**src/rtl/bcd_pkg.sv**
```systemverilog
// Shared types, derived widths and helpers for the BCD-to-binary converter.
package bcd_pkg;

    localparam int unsigned DIGITS_DEF = 4;
    localparam int unsigned BIN_W_DEF  = 15;
    localparam int unsigned SW         = 4 * DIGITS_DEF;
    localparam int unsigned CNT_W      = $clog2(SW + 1);

    typedef enum logic [1:0] {
        IDLE,
        SHIFT,
        DONE
    } state_t;

    function automatic logic digit_ok(input logic [3:0] nibble);
        return nibble <= 4'd9;
    endfunction

    function automatic int unsigned sw_of(input int unsigned digits);
        return 4 * digits;
    endfunction

    function automatic int unsigned cnt_w_of(input int unsigned digits);
        return $clog2(4 * digits + 1);
    endfunction

endpackage

```
**src/rtl/bcd_nibble_adj.sv**
```systemverilog
// Reverse double-dabble correction for one BCD digit: subtract 3 when the nibble is >= 8.
module bcd_nibble_adj (
    input  logic [3:0] i_nib,
    output logic [3:0] o_nib
);

    always_comb begin
        o_nib = i_nib;
        if (i_nib[3]) begin
            o_nib = i_nib - 4'd3;
        end
    end

endmodule

```
**src/rtl/bcd_bin_conv.sv**
```systemverilog
// Sequential BCD-to-binary converter: one reverse double-dabble step per clock,
// start/busy/done handshake, err flags any non-decimal input digit.
module bcd_bin_conv
    import bcd_pkg::*;
#(
    parameter int unsigned DIGITS = DIGITS_DEF,
    parameter int unsigned BIN_W  = BIN_W_DEF
) (
    input  logic                  clk,
    input  logic                  rst_n,
    input  logic                  start,
    input  logic [4*DIGITS-1:0]   bcd_in,
    output logic                  busy,
    output logic                  done,
    output logic [BIN_W-1:0]      bin_out,
    output logic                  err
);

    localparam int unsigned SW_L  = sw_of(DIGITS);
    localparam int unsigned CNT_L = cnt_w_of(DIGITS);

    state_t              r_state;
    logic [SW_L-1:0]     r_bcd;
    logic [SW_L-1:0]     r_bin;
    logic [CNT_L-1:0]    r_cnt;
    logic                r_busy;
    logic                r_done;
    logic                r_err;
    logic [BIN_W-1:0]    r_bin_out;

    logic [2*SW_L-1:0]   w_shift;
    logic [SW_L-1:0]     w_bcd_sh;
    logic [SW_L-1:0]     w_bin_sh;
    logic [SW_L-1:0]     w_bcd_adj;
    logic                w_valid;
    logic                w_last;

    assign w_shift  = {r_bcd, r_bin} >> 1;
    assign w_bcd_sh = w_shift[2*SW_L-1:SW_L];
    assign w_bin_sh = w_shift[SW_L-1:0];
    assign w_last   = (r_cnt == CNT_L'(SW_L - 1));

    for (genvar g = 0; g < DIGITS; g++) begin : g_adj
        bcd_nibble_adj u_adj (
            .i_nib (w_bcd_sh[4*g +: 4]),
            .o_nib (w_bcd_adj[4*g +: 4])
        );
    end

    always_comb begin
        w_valid = 1'b1;
        for (int i = 0; i < int'(DIGITS); i++) begin
            if (!digit_ok(bcd_in[4*i +: 4])) begin
                w_valid = 1'b0;
            end
        end
    end

    always_ff @(posedge clk or negedge rst_n) begin
        if (!rst_n) begin
            r_state   <= IDLE;
            r_bcd     <= '0;
            r_bin     <= '0;
            r_cnt     <= '0;
            r_busy    <= 1'b0;
            r_done    <= 1'b0;
            r_err     <= 1'b0;
            r_bin_out <= '0;
        end else begin
            r_done <= 1'b0;
            unique case (r_state)
                IDLE: begin
                    if (start) begin
                        r_bcd  <= bcd_in;
                        r_bin  <= '0;
                        r_cnt  <= '0;
                        r_err  <= 1'b0;
                        r_busy <= 1'b1;
                        if (w_valid) begin
                            r_state <= SHIFT;
                        end else begin
                            r_state   <= DONE;
                            r_done    <= 1'b1;
                            r_err     <= 1'b1;
                            r_bin_out <= '0;
                        end
                    end
                end
                SHIFT: begin
                    r_bcd <= w_bcd_adj;
                    r_bin <= w_bin_sh;
                    r_cnt <= r_cnt + CNT_L'(1);
                    if (w_last) begin
                        r_state   <= DONE;
                        r_done    <= 1'b1;
                        // Upper bits are provably zero given the BIN_W sizing rule.
                        r_bin_out <= BIN_W'(w_bin_sh);
                    end
                end
                DONE: begin
                    r_state <= IDLE;
                    r_busy  <= 1'b0;
                end
                default: begin
                    r_state <= IDLE;
                    r_busy  <= 1'b0;
                end
            endcase
        end
    end

    assign busy    = r_busy;
    assign done    = r_done;
    assign err     = r_err;
    assign bin_out = r_bin_out;

endmodule

```
**config.mk**
```make
export PLATFORM = ihp-sg13g2
export DESIGN_NAME = bcd_bin_conv
export DESIGN_NICKNAME = d
export VERILOG_FILES = /design/src/rtl/bcd_pkg.sv /design/src/rtl/bcd_nibble_adj.sv /design/src/rtl/bcd_bin_conv.sv
export SDC_FILE = /design/constraint.sdc
export NUM_CORES = 1
export LEC_CHECK = 0
export BUFFER_PORTS_ARGS = -buffer_cell sg13g2_buf_4
export CAP_MARGIN = 20
export CORE_MARGIN = 20
export CORE_UTILIZATION = 45
export DETAILED_ROUTE_END_ITERATION = 7
export PLACE_DENSITY = 0.72
export SETUP_SLACK_MARGIN = 0.1
export SLEW_MARGIN = 30
export SYNTH_ARGS = -nofsm -noshare
export SYNTH_HDL_FRONTEND = slang
export SYNTH_HIERARCHICAL = 1
export SYNTH_SLANG_ARGS = --single-unit
```
**constraint.sdc**
```tcl
create_clock -name clk -period 1.9 [get_ports clk]
set_clock_uncertainty 0.2 [all_clocks]
set_input_delay 0.285 -clock clk [delete_from_list [all_inputs] [get_ports clk]]
set_output_delay 0.285 -clock clk [all_outputs]
set_load 0.02 [all_outputs]
```
# ---- After elaboration in Yosys (flattened, before gate mapping)
# Cells that the tools add are included.
dict set report totals {
  output_inout_bits 18
  regBits 57
  word_cells 56
}
dict set report classes {
  n_addsub 4
  n_bitwise 1
  muxes 27
  magnitude_cmp 4
  reduce_logical 7
  n_eq_ne 5
}
# operator count
set op_table {}
lappend op_table {{$pmux 16 s2} 2}
lappend op_table {{$mux 15} 3}
lappend op_table {{$mux 16} 2}
lappend op_table {{$pmux 15 s2} 1}
lappend op_table {{$le 4x4->1 const B} 4}
lappend op_table {{$mux 4} 3}
lappend op_table {{$sub 4x2->4 const B} 3}
lappend op_table {{$pmux 5 s2} 1}
lappend op_table {{$mux 1} 8}
lappend op_table {{$reduce_and 2->1} 4}
lappend op_table {{$mux 2} 3}
lappend op_table {{$ne 2x2->1 const B} 3}
lappend op_table {{$add 5x1->5 const B} 1}
lappend op_table {{$eq 5x4->1 const B} 1}
lappend op_table {{$mux 5} 1}
lappend op_table {{$pmux 1 s2} 2}
lappend op_table {{$pmux 2 s2} 1}
lappend op_table {{$reduce_and 4->1} 1}
lappend op_table {{$eq 2x1->1 const B} 1}
lappend op_table {{$logic_not 2->1} 1}
lappend op_table {{$reduce_bool 2->1} 1}
lappend op_table {{$not 1->1} 1}

# ---- Longest topological paths before layout
# Gate-level depths: netlist of run 1.
dict set report logic_depth {
  depth_word 8
  ltp_mapped 8
  ltp_nobuf 5
}

# ---- Modules after synthesis
# Netlist of run 1, hierarchy kept.
# module cells_each n_inst area_per_inst_um2
set modules_own_cells {}
lappend modules_own_cells {bcd_bin_conv 220 1 4477.2}
lappend modules_own_cells {bcd_nibble_adj 8 4 94.3}

# ---- Least setup slack after synthesis of run 1
# No wires, ideal clock.
dict set report synth_timing {
  path_kind {flip-flop to flip-flop}
  from {register r_cnt[0]}
  to {register r_bin_out[13] (netlist: bin_out[13])}
  setup_ns 0.127
  path_slack_ns 0.660
  path_stages_with_launch 6
  t_arrival_ns 0.913
  path_cell_list {dfrbpq_1 > nand3_1 > nor4_2 > buf_8 > nand2_1 > o21ai_1}
}
dict set report synth_between {
  elab_chain_cells 3
}
# item line_no
set synth_lines {}
lappend synth_lines {{start: declaration} bcd_bin_conv.sv:25} ;# logic [CNT_L-1:0] r_cnt;
lappend synth_lines {{start signal: assignment} bcd_bin_conv.sv:92} ;# r_cnt <= r_cnt + CNT_L'(1);
lappend synth_lines {{$eq 5x4->1} bcd_bin_conv.sv:41} ;# assign w_last = (r_cnt == CNT_L'(SW_L - 1));
lappend synth_lines {{$ne 2x2->1 (no line)} --}
lappend synth_lines {{$reduce_and 4->1 (no line)} --}
lappend synth_lines {{end signal: assignment} bcd_bin_conv.sv:97} ;# r_bin_out <= BIN_W'(w_bin_sh);
lappend synth_lines {{end: declaration} bcd_bin_conv.sv:29} ;# logic [BIN_W-1:0] r_bin_out;
# No other way between the ends.
# A chain may end at the register's enable or synchronous reset.

# ---- Final worst setup path of run 1
dict set report layout_timing {
  from {register r_cnt[1]}
  to {register r_bin_out[2] (netlist: bin_out[2])}
}
# Same word-level chain as after synthesis.

==> out/qor.yml, run 1 <==
cts_setup_buffers: 0
synth_area_um2: 4860
drc: 0
finalHoldViolCount: 0
cts_sinks: 56
fin_cells: 315
peakVddDrop_uv: 8100
numCtsBuffers: 9
rsz0062_at_grt: "false"
ys_seq_area_share_pct: 56.5
syn_inst: 252
power_per_cell_area_nw_per_um2: 552
setup_tns_ns: 0
tightest_slew_ns: 0.352
die_h_um: 144
status: "complete, no violations"
grt_pass1_vias: 1967
r2r-end: "bin_out[2]"
post_cts_resized: 0
fin_nets: 336
cp-endpoint: "bin_out[2]"
clockBufferDepth: 2
via_per_inst: 5.72
rows: 26
track_usage_pct: 5.17
report.final.slew_viol_count: 0
ios: 37
cts_tree: "done"
rrSetupSlack_ns: 0.41
end_kind: "flop"
antenna_found_initial: 0
ant_nets: 0
clock_latency_ns: 0.23
first_iter_violations: 50
routabilityCongestion: 0.501
ys.flop_type: "dfrbpq_1"
finalWorstSetupSlack_ns: 0.409
ff2ff_path_depth: 5
wl_per_cell_um: 23.4
ys_ff_latch: 56
p_leak_nw: 319
min_period_over_period_pct: 78.5
fp.dieArea_um2: 20700
via_count: 1803
antennaDiodeCount: 0
drv_fanout: 0
io_buffer_count: 36
path_class: "flop to flop"
max_freq_mhz: 671
yosysMostFrequentCell: "dfrbpq_1"
required_ns: 1.81
hold_ws_ns: 0.0298
die_width_um: 144
ys_types: 27
routed_wl_mm: 7.37
syn_avg_cell_area_um2: 19.3
clock-root-buffer: "buf_4"
cp.arrival_ns: 1.40
yosysWarnings: 7
fin_crit_ns: 1.49
r2r-start: "r_cnt[1]"
clk_pin_slew_ns: 0.05
relSlewSlack_pct: 86.0
grt_pass1_wl_mm: 11.9
dp_hpwl_mm: 5.84
initial_utilization_pct: 47.6
yosys.area.top_type: "dfrbpq_1"
synth_area_leaders: "dfrbpq_1, mux2_1, a22oi_1"
cp_max_fo: 8
synthToLayoutAreaGrowth_pct: 15.4
drv_cap: 0
firstDrtPassIters: 4
holdCritPathClass: "input pin to asynchronous set/reset pin"
hold_buffers: 0
grt-ovfl-total: 0
pre_cts_ws_ns: 0.389
tap_cells: 0
cts_max_level: 3
synthTopCellsByCount: "dfrbpq_1, inv_1, mux2_1"
critPathLaunchType: "flop"
drive_gt1_share_pct: 18.7
cp-startpoint: "r_cnt[1]"
dpl.cell_count: 306
setup_violations: 0
core_um2: 10200
grt_max_degree: 9
synth_top_cell_area_share_pct: 56.5
[area by class of cell]
cell class,instances,area (um2)
inverter,38,229
fill,550,4590
tie,4,29.0
sequential,56,2740
multi-input combinational,145,1730
clock buffer,9,131
timing repair buffer,63,738
[cell families (layout without fill, tap and decap cells)]
logic type	Yosys count	after routing	share of synthesized area, %
AOI/OAI and AO/OA	53	53	11.1
xor gates and xnor gates	12	12	3.59
buffers and inverters	50	110	7.70
DFF	56	56	56.5
muxes	35	35	13.2
other	1	4	0.150
and+or+nand+nor	45	45	7.81
[registers in the layout (all words and copies together) (netlist names)]
name,flops
busy,1
r_bcd,16
r_bin,15
bin_out,15
r_cnt,5
r_state,2
done,1
err,1
[power by group]
part	switching [mW]	internal (mW)
logic	0.259	0.371
clock network	0.227	0.175
registers	0.175	1.89
[placed cells by master, fill, tap and decap left out]
master     n
dfrbpq_1  56
buf_4     45
inv_1     34
mux2_1    33
nand2_1   24
buf_1     24
o21ai_1   23
a22oi_1   20
xor2_1     8
nor2b_1    6
a21oi_1    6
nor2_1     5
inv_4      4
a21oi_2    4
xnor2_1    4
tielo      4
nand3_1    2
nand2b_1   2
mux2_2     2
buf_2      2
and4_1     1
nand3b_1   1
nor4_2     1
nand4_1    1
and2_1     1
nor3_1     1
buf_8      1
[through the flow]
stage / instance area [um2] / power (mW) / util (%)
2_1_floorplan: 4880 / 2.54 / -
3_3_place_gp: 5470 / 2.70 / 53.7
3_5_place_dp: 5470 / 2.71 / 53.7
4_1_cts: 5600 / 3.12 / 55.0
5_1_grt: 5600 / 3.23 / 55.0
6_report: 5600 / 3.09 / 55.0
[routing by layer]
metal	vias up	wire, um	track usage, %
Metal2	781	3920	12.6
Metal4	0	47	0
Metal1	1014	-	-
Metal3	8	3400	8.52
Metal5	-	0	0
[worst min-delay path by stage]
stage | end | cells after the start
after floorplan | bin_out[0] | 2
after global placement | bin_out[0] | 2
after detailed placement | busy | 2
after CTS | r_bcd[3] | 1
after global routing | r_bcd[3] | 1
final | r_bcd[3] | 1
[worst max-delay path, stage by stage (launching register included)]
cell and delay (ns):
dfrbpq_1 0.25, nand3_1 0.24, nand3b_1 0.19, a22oi_1 0.20, buf_1 0.20, o21ai_1 0.09
(Power assumes the default switching activity.)
==> run 2, diff against run 1 <==
==> constraint.sdc (replaced) <==
create_clock -name clk -period 1.45 [get_ports clk]
set_clock_uncertainty 0.2 [all_clocks]
set_input_delay 0.2175 -clock clk [delete_from_list [all_inputs] [get_ports clk]]
set_output_delay 0.2175 -clock clk [all_outputs]
set_load 0.02 [all_outputs]
==> out/qor.yml, run 2 (synthesis results as in run 1) <==
status: "complete, no violations"
hp-start: "bcd_in[12]"
drv_fanout: 0  # unchanged
die_h_um: 144  # unchanged
layout.cells.most_common: "dfrbpq_1"
largest_register_ffs: 16  # unchanged
setup_tns_ns: 0  # unchanged
core_um2: 10200  # unchanged
tap_cells: 0  # unchanged
path_class: "input pin to flop"
end_kind: "flop"
crit_chain: "buf_4, dlygate4sd3_1, nand2_1, a22oi_1, buf_2, o21ai_1"
cts_tree: "done"
min_period_over_period_pct: 90.4
power_per_cell_area_nw_per_um2: 715  # +29%
antennaDiodeCount: 0  # unchanged
peakVddDrop_uv: 6010  # -26%
io_buffer_count: 36  # unchanged
required_ns: 1.37  # -0.44 ns
r2r-start: "r_state[0]"
design_area_um2: 5700  # +1.8%
critPathTopFamily: "buffers and inverters"
clk_pin_slew_ns: 0.05  # about the same
via_count: 1867  # +3.5%
dp_hpwl_mm: 5.64  # -3.4%
holdPathStages: 3
cp.depth: 6  # +1
relSlewSlack_pct: 92.0  # +6.0 points
routed-wl-metal3_mm: 3.53  # +3.9%
top_register: "r_bcd"
grt_pass1_wl_mm: 11.9  # unchanged
ios: 37  # unchanged
drive_gt1_share_pct: 24.1  # +5.4 points
max_freq_mhz: 763
top_layer_used: "Metal4"
routed_wl_mm: 7.37  # unchanged
fin_crit_ns: 1.31
p_leak_nw: 312  # -2.3%
cp_max_fo: 8  # unchanged
setup_violations: 0  # unchanged
finalHoldViolCount: 0  # unchanged
r2r-end: "r_bcd[11]"
fin_nets: 344  # +2.4%
die_width_um: 144  # unchanged
drc: 0  # unchanged
numCtsBuffers: 9  # unchanged
cpPeakStageDelay_ns: 0.41  # +0.16 ns
wl_per_cell_um: 22.8  # -2.5%
clockBufferDepth: 2  # unchanged
tightest_slew_ns: 0.201  # -0.151 ns
firstDrtPassIters: 4  # unchanged
cp-startpoint: "start"
ff2ff_path_depth: 5  # unchanged
grt_pass1_vias: 2018  # +2.6%
drv_cap: 0  # unchanged
first_iter_violations: 73  # +46%
via_per_inst: 5.78  # +0.98%
synthToLayoutAreaGrowth_pct: 17.5
wirelength_metal2_mm: 3.73  # -5.0%
dpl-instance-area_um2: 5490  # +0.36%
rows: 26  # unchanged
cp.arrival_ns: 1.23  # -0.17 ns
holdPathEnd: "r_bcd[12]"
final_cell_mix: "dfrbpq_1, buf_4, inv_1"
track_usage_pct: 5.23  # +0.055 points
critPathBufInv: 3  # +2
fp.dieArea_um2: 20700  # unchanged
critPathLaunchType: "input pin"
initial_utilization_pct: 47.6  # unchanged
grt_max_degree: 9  # unchanged
clock-root-buffer: "buf_4"
cp_slowest_cell: "dlygate4sd3_1"
holdCritPathClass: "input pin to flop"
rrSetupSlack_ns: 0.19  # -0.22 ns
metal4WireLength_um: 113  # +140%
ant_nets: 0  # unchanged
cts_sinks: 56  # unchanged
antenna_found_initial: 0  # unchanged
routabilityCongestion: 0.499  # -0.46%
cts_max_level: 3  # unchanged
clock_latency_ns: 0.24  # about the same
rsz0062_at_grt: "true"
grt-ovfl-total: 0  # unchanged
report.final.slew_viol_count: 0  # unchanged
run 2: cell count changes in the layout (fill, tap and decap cells not counted):
cell           previous run  this run
buf_8                     1         0
dlygate4sd3_1             0         2
buf_2                     2        19
buf_1                    24        13
buf_4                    45        46
dfrbpq_2                  0         2
dfrbpq_1                 56        54
run 2: layout make-up:
class,instances,area (um2)
Tie cell,4,29.0
Timing Repair Buffer,71,836
Multi-Input combinational cell,145,1730
Sequential cell,56,2750
Clock buffer,9,131
Fill cell,563,4490
Inverter,38,229
run 2: per-layer routing:
layer,global-route usage (%),vias to the layer above
Metal1,-,1022
Metal2,12.5,819
Metal3,8.84,26
Metal4,0,0
Metal5,0,-
run 2: through the flow:
step	setup slack [ns]	cells	hold slack (ns)	total power, mW	utilization (%)
final	0.140	323	0.0744	4.08	56.0
after global routing	0.0956	323	0.0528	4.28	56.0
after CTS	0.114	319	0.0620	4.09	55.5
after detailed placement	0.0913	308	0.0824	3.56	53.9
after global placement	0.116	308	0.0755	3.54	53.9
after floorplan	0.210	255	0.0628	3.33	-
run 2: report_power, final:
part	total (mW)	internal (mW)	switching [mW]
Clock	0.530	0.229	0.301
Combinational	0.855	0.507	0.348
Sequential	2.69	2.47	0.219
Total	4.08	3.21	0.867
run 2: worst reg2reg max path, stage by stage, from the launching register on:
cell and delay, ns:
dfrbpq_2 0.22, nor2b_1 0.14, buf_4 0.15, buf_2 0.15, mux2_1 0.18, mux2_1 0.11
run 2: worst max-delay path by stage:
| stage | endpoint | slack, ns |
|---|---|---|
| after floorplan | bin_out[13] | 0.21 |
| after global placement | r_bin[13] | 0.12 |
| after detailed placement | bin_out[3] | 0.09 |
| after CTS | bin_out[3] | 0.11 |
| after global routing | bin_out[3] | 0.1 |
| final | bin_out[3] | 0.14 |
run 2: what timing repair did:
action,CTS,global route
resized for setup,0,8
hold buffers,2,0
setup buffers,0,4
endpoints found under the setup margin,0,48
hold endpoints to repair,6,0
==> run 3, diff against run 2 <==
--- a/config.mk
+++ b/config.mk
@@ -7,7 +7,6 @@
 export LEC_CHECK = 0
 export BUFFER_PORTS_ARGS = -buffer_cell sg13g2_buf_4
 export CAP_MARGIN = 20
-export CORE_MARGIN = 20
 export CORE_UTILIZATION = 45
 export DETAILED_ROUTE_END_ITERATION = 7
 export PLACE_DENSITY = 0.72
==> constraint.sdc (replaced) <==
create_clock -name clk -period 1.7 [get_ports clk]
set_clock_uncertainty 0.2 [all_clocks]
set_input_delay 0.255 -clock clk [delete_from_list [all_inputs] [get_ports clk]]
set_output_delay 0.255 -clock clk [all_outputs]
set_load 0.02 [all_outputs]
==> out/qor.yml, run 3 (synthesis results as in run 1) <==
status: "complete, no violations"
cpPeakStageDelay_ns: 0.24  # -0.17 ns
routabilityCongestion: 0.468  # -6.1%
drc: 0  # unchanged
path_class: "flop to flop"
via_per_inst: 5.77  # -0.19%
clock_latency_ns: 0.23  # about the same
finalHoldViolCount: 0  # unchanged
critPathBufInv: 1  # -2
hp-start: "start"
setup_violations: 0  # unchanged
hold_ws_ns: 0.0187  # -0.0556 ns
routed-wl-metal3_mm: 3.17  # -10%
metal4WireLength_um: 74  # -35%
ff2ff_path_depth: 5  # unchanged
tap_cells: 0  # unchanged
max_freq_mhz: 703
rrSetupSlack_ns: 0.28  # +0.09 ns
final_cell_mix: "dfrbpq_1, buf_4, inv_1"
hold_buffers: 0  # -2
p_leak_nw: 337  # +8.1%
fp.dieArea_um2: 19300  # -6.8%
clockBufferDepth: 2  # unchanged
required_ns: 1.61  # +0.24 ns
antenna_found_initial: 0  # unchanged
rows: 27  # +3.8%
holdCritPathClass: "input pin to flop"
first_iter_violations: 91  # +25%
io_buffer_count: 36  # unchanged
cts_sinks: 56  # unchanged
clock-root-buffer: "buf_4"
wl_per_cell_um: 22.1  # -3.2%
ios: 37  # unchanged
core_um2: 10500  # +3.4%
end_kind: "flop"
layout.cells.most_common: "dfrbpq_1"
crit_chain: "nor2b_1, nand3b_1, a22oi_1, buf_1, o21ai_1"
initial_utilization_pct: 46.1  # -1.6 points
cts_setup_buffers: 0  # unchanged
fin_cells: 316  # -2.2%
post_cts_resized: 0  # unchanged
synthToLayoutAreaGrowth_pct: 15.3
numCtsBuffers: 9  # unchanged
tightest_slew_ns: 0.434  # +0.232 ns
seqCellArea_um2: 2740  # -0.13%
fin_crit_ns: 1.42
largest_register_ffs: 16  # unchanged
clk_pin_slew_ns: 0.05  # about the same
wirelength_metal2_mm: 3.74  # +0.30%
power_per_cell_area_nw_per_um2: 615  # -14%
grt_pass1_wl_mm: 11.2  # -6.0%
finalWorstSetupSlack_ns: 0.277  # +0.137 ns
dpl-instance-area_um2: 5470  # -0.43%
critPathTopFamily: "simple AND/OR/NAND/NOR gates"
holdPathStages: 3  # unchanged
drive_gt1_share_pct: 18.4  # -5.8 points
drv_cap: 0  # unchanged
drv_fanout: 0  # unchanged
r2r-end: "bin_out[12]"
relSlewSlack_pct: 82.7  # -9.3 points
design_area_um2: 5600  # -1.8%
critPathLaunchType: "flop"
track_usage_pct: 5.14  # -0.083 points
routed_wl_mm: 6.98  # -5.3%
firstDrtPassIters: 6  # +2
report.final.slew_viol_count: 0  # unchanged
grt-ovfl-total: 0  # unchanged
multi_input_area_um2: 1730  # unchanged
cp.arrival_ns: 1.33  # +0.10 ns
die_h_um: 139  # -3.5%
dp_hpwl_mm: 5.41  # -4.2%
antennaDiodeCount: 0  # unchanged
cp_slowest_cell: "dfrbpq_1"
via_count: 1823  # -2.4%
rsz0062_at_grt: "false"
dpl.cell_count: 307  # -0.32%
setup_tns_ns: 0  # unchanged
grt_pass1_vias: 1874  # -7.1%
ant_nets: 0  # unchanged
nFillCells: 590  # +4.8%
holdPathEnd: "r_state[0]"
pre_cts_ws_ns: 0.265  # +0.173 ns
cp_max_fo: 6  # -2
grt_max_degree: 9  # unchanged
top_register: "r_bcd"
fin_nets: 337  # -2.0%
cts_max_level: 3  # unchanged
die_width_um: 139  # -3.5%
min_period_over_period_pct: 83.7
peakVddDrop_uv: 6790  # +13%
r2r-start: "r_state[0]"
cts_tree: "done"
## run 3: cell count changes in the layout (fill, tap and decap cells not counted)
cell           change
buf_1             +13
buf_2             -18
dfrbpq_1           +2
dfrbpq_2           -2
dlygate4sd3_1      -2
## run 3: routing by layer
metal   share of wire [%]  global-route usage [%]
Metal5                  0                       0
Metal4                1.1                       0
Metal2                 54                    12.3
Metal3                 45                    8.72
## run 3: final cells by class
| cell class | instances | area share (%) |
|---|---|---|
| Clock buffer | 9 | 2.33 |
| Inverter | 38 | 4.08 |
| Tie cell | 4 | 0.519 |
| Multi-Input combinational cell | 145 | 30.9 |
| Sequential cell | 56 | 49.0 |
| Timing Repair Buffer | 64 | 13.1 |
## run 3: per-stage QoR
step,total power [mW],util (%)
2_1_floorplan,2.84,-
3_3_place_gp,3.02,51.9
3_5_place_dp,3.03,51.9
4_1_cts,3.48,53.1
5_1_grt,3.61,53.1
6_report,3.45,53.1
## run 3: worst max path at each step
stage / from / endpoint / depth (start not counted)
after floorplan: r_cnt[0] / bin_out[13] / 5
after global placement: bcd_in[13] / bin_out[1] / 6
after detailed placement: bcd_in[13] / bin_out[12] / 6
after CTS: r_state[0] / bin_out[2] / 5
after global routing: r_state[0] / bin_out[5] / 5
final: r_state[0] / bin_out[12] / 5
## run 3: where the power goes
part	total [mW]	internal [mW]	switching [mW]
sequential	2.30	2.11	0.196
clock	0.445	0.195	0.250
combinational	0.696	0.412	0.284
total	3.45	2.71	0.730
## run 3: worst reg2reg max path, stage by stage, from the launching register on
cell      delay, ns
dfrbpq_1       0.24
nor2b_1        0.20
nand3b_1       0.15
a22oi_1        0.23
buf_1          0.20
o21ai_1        0.09
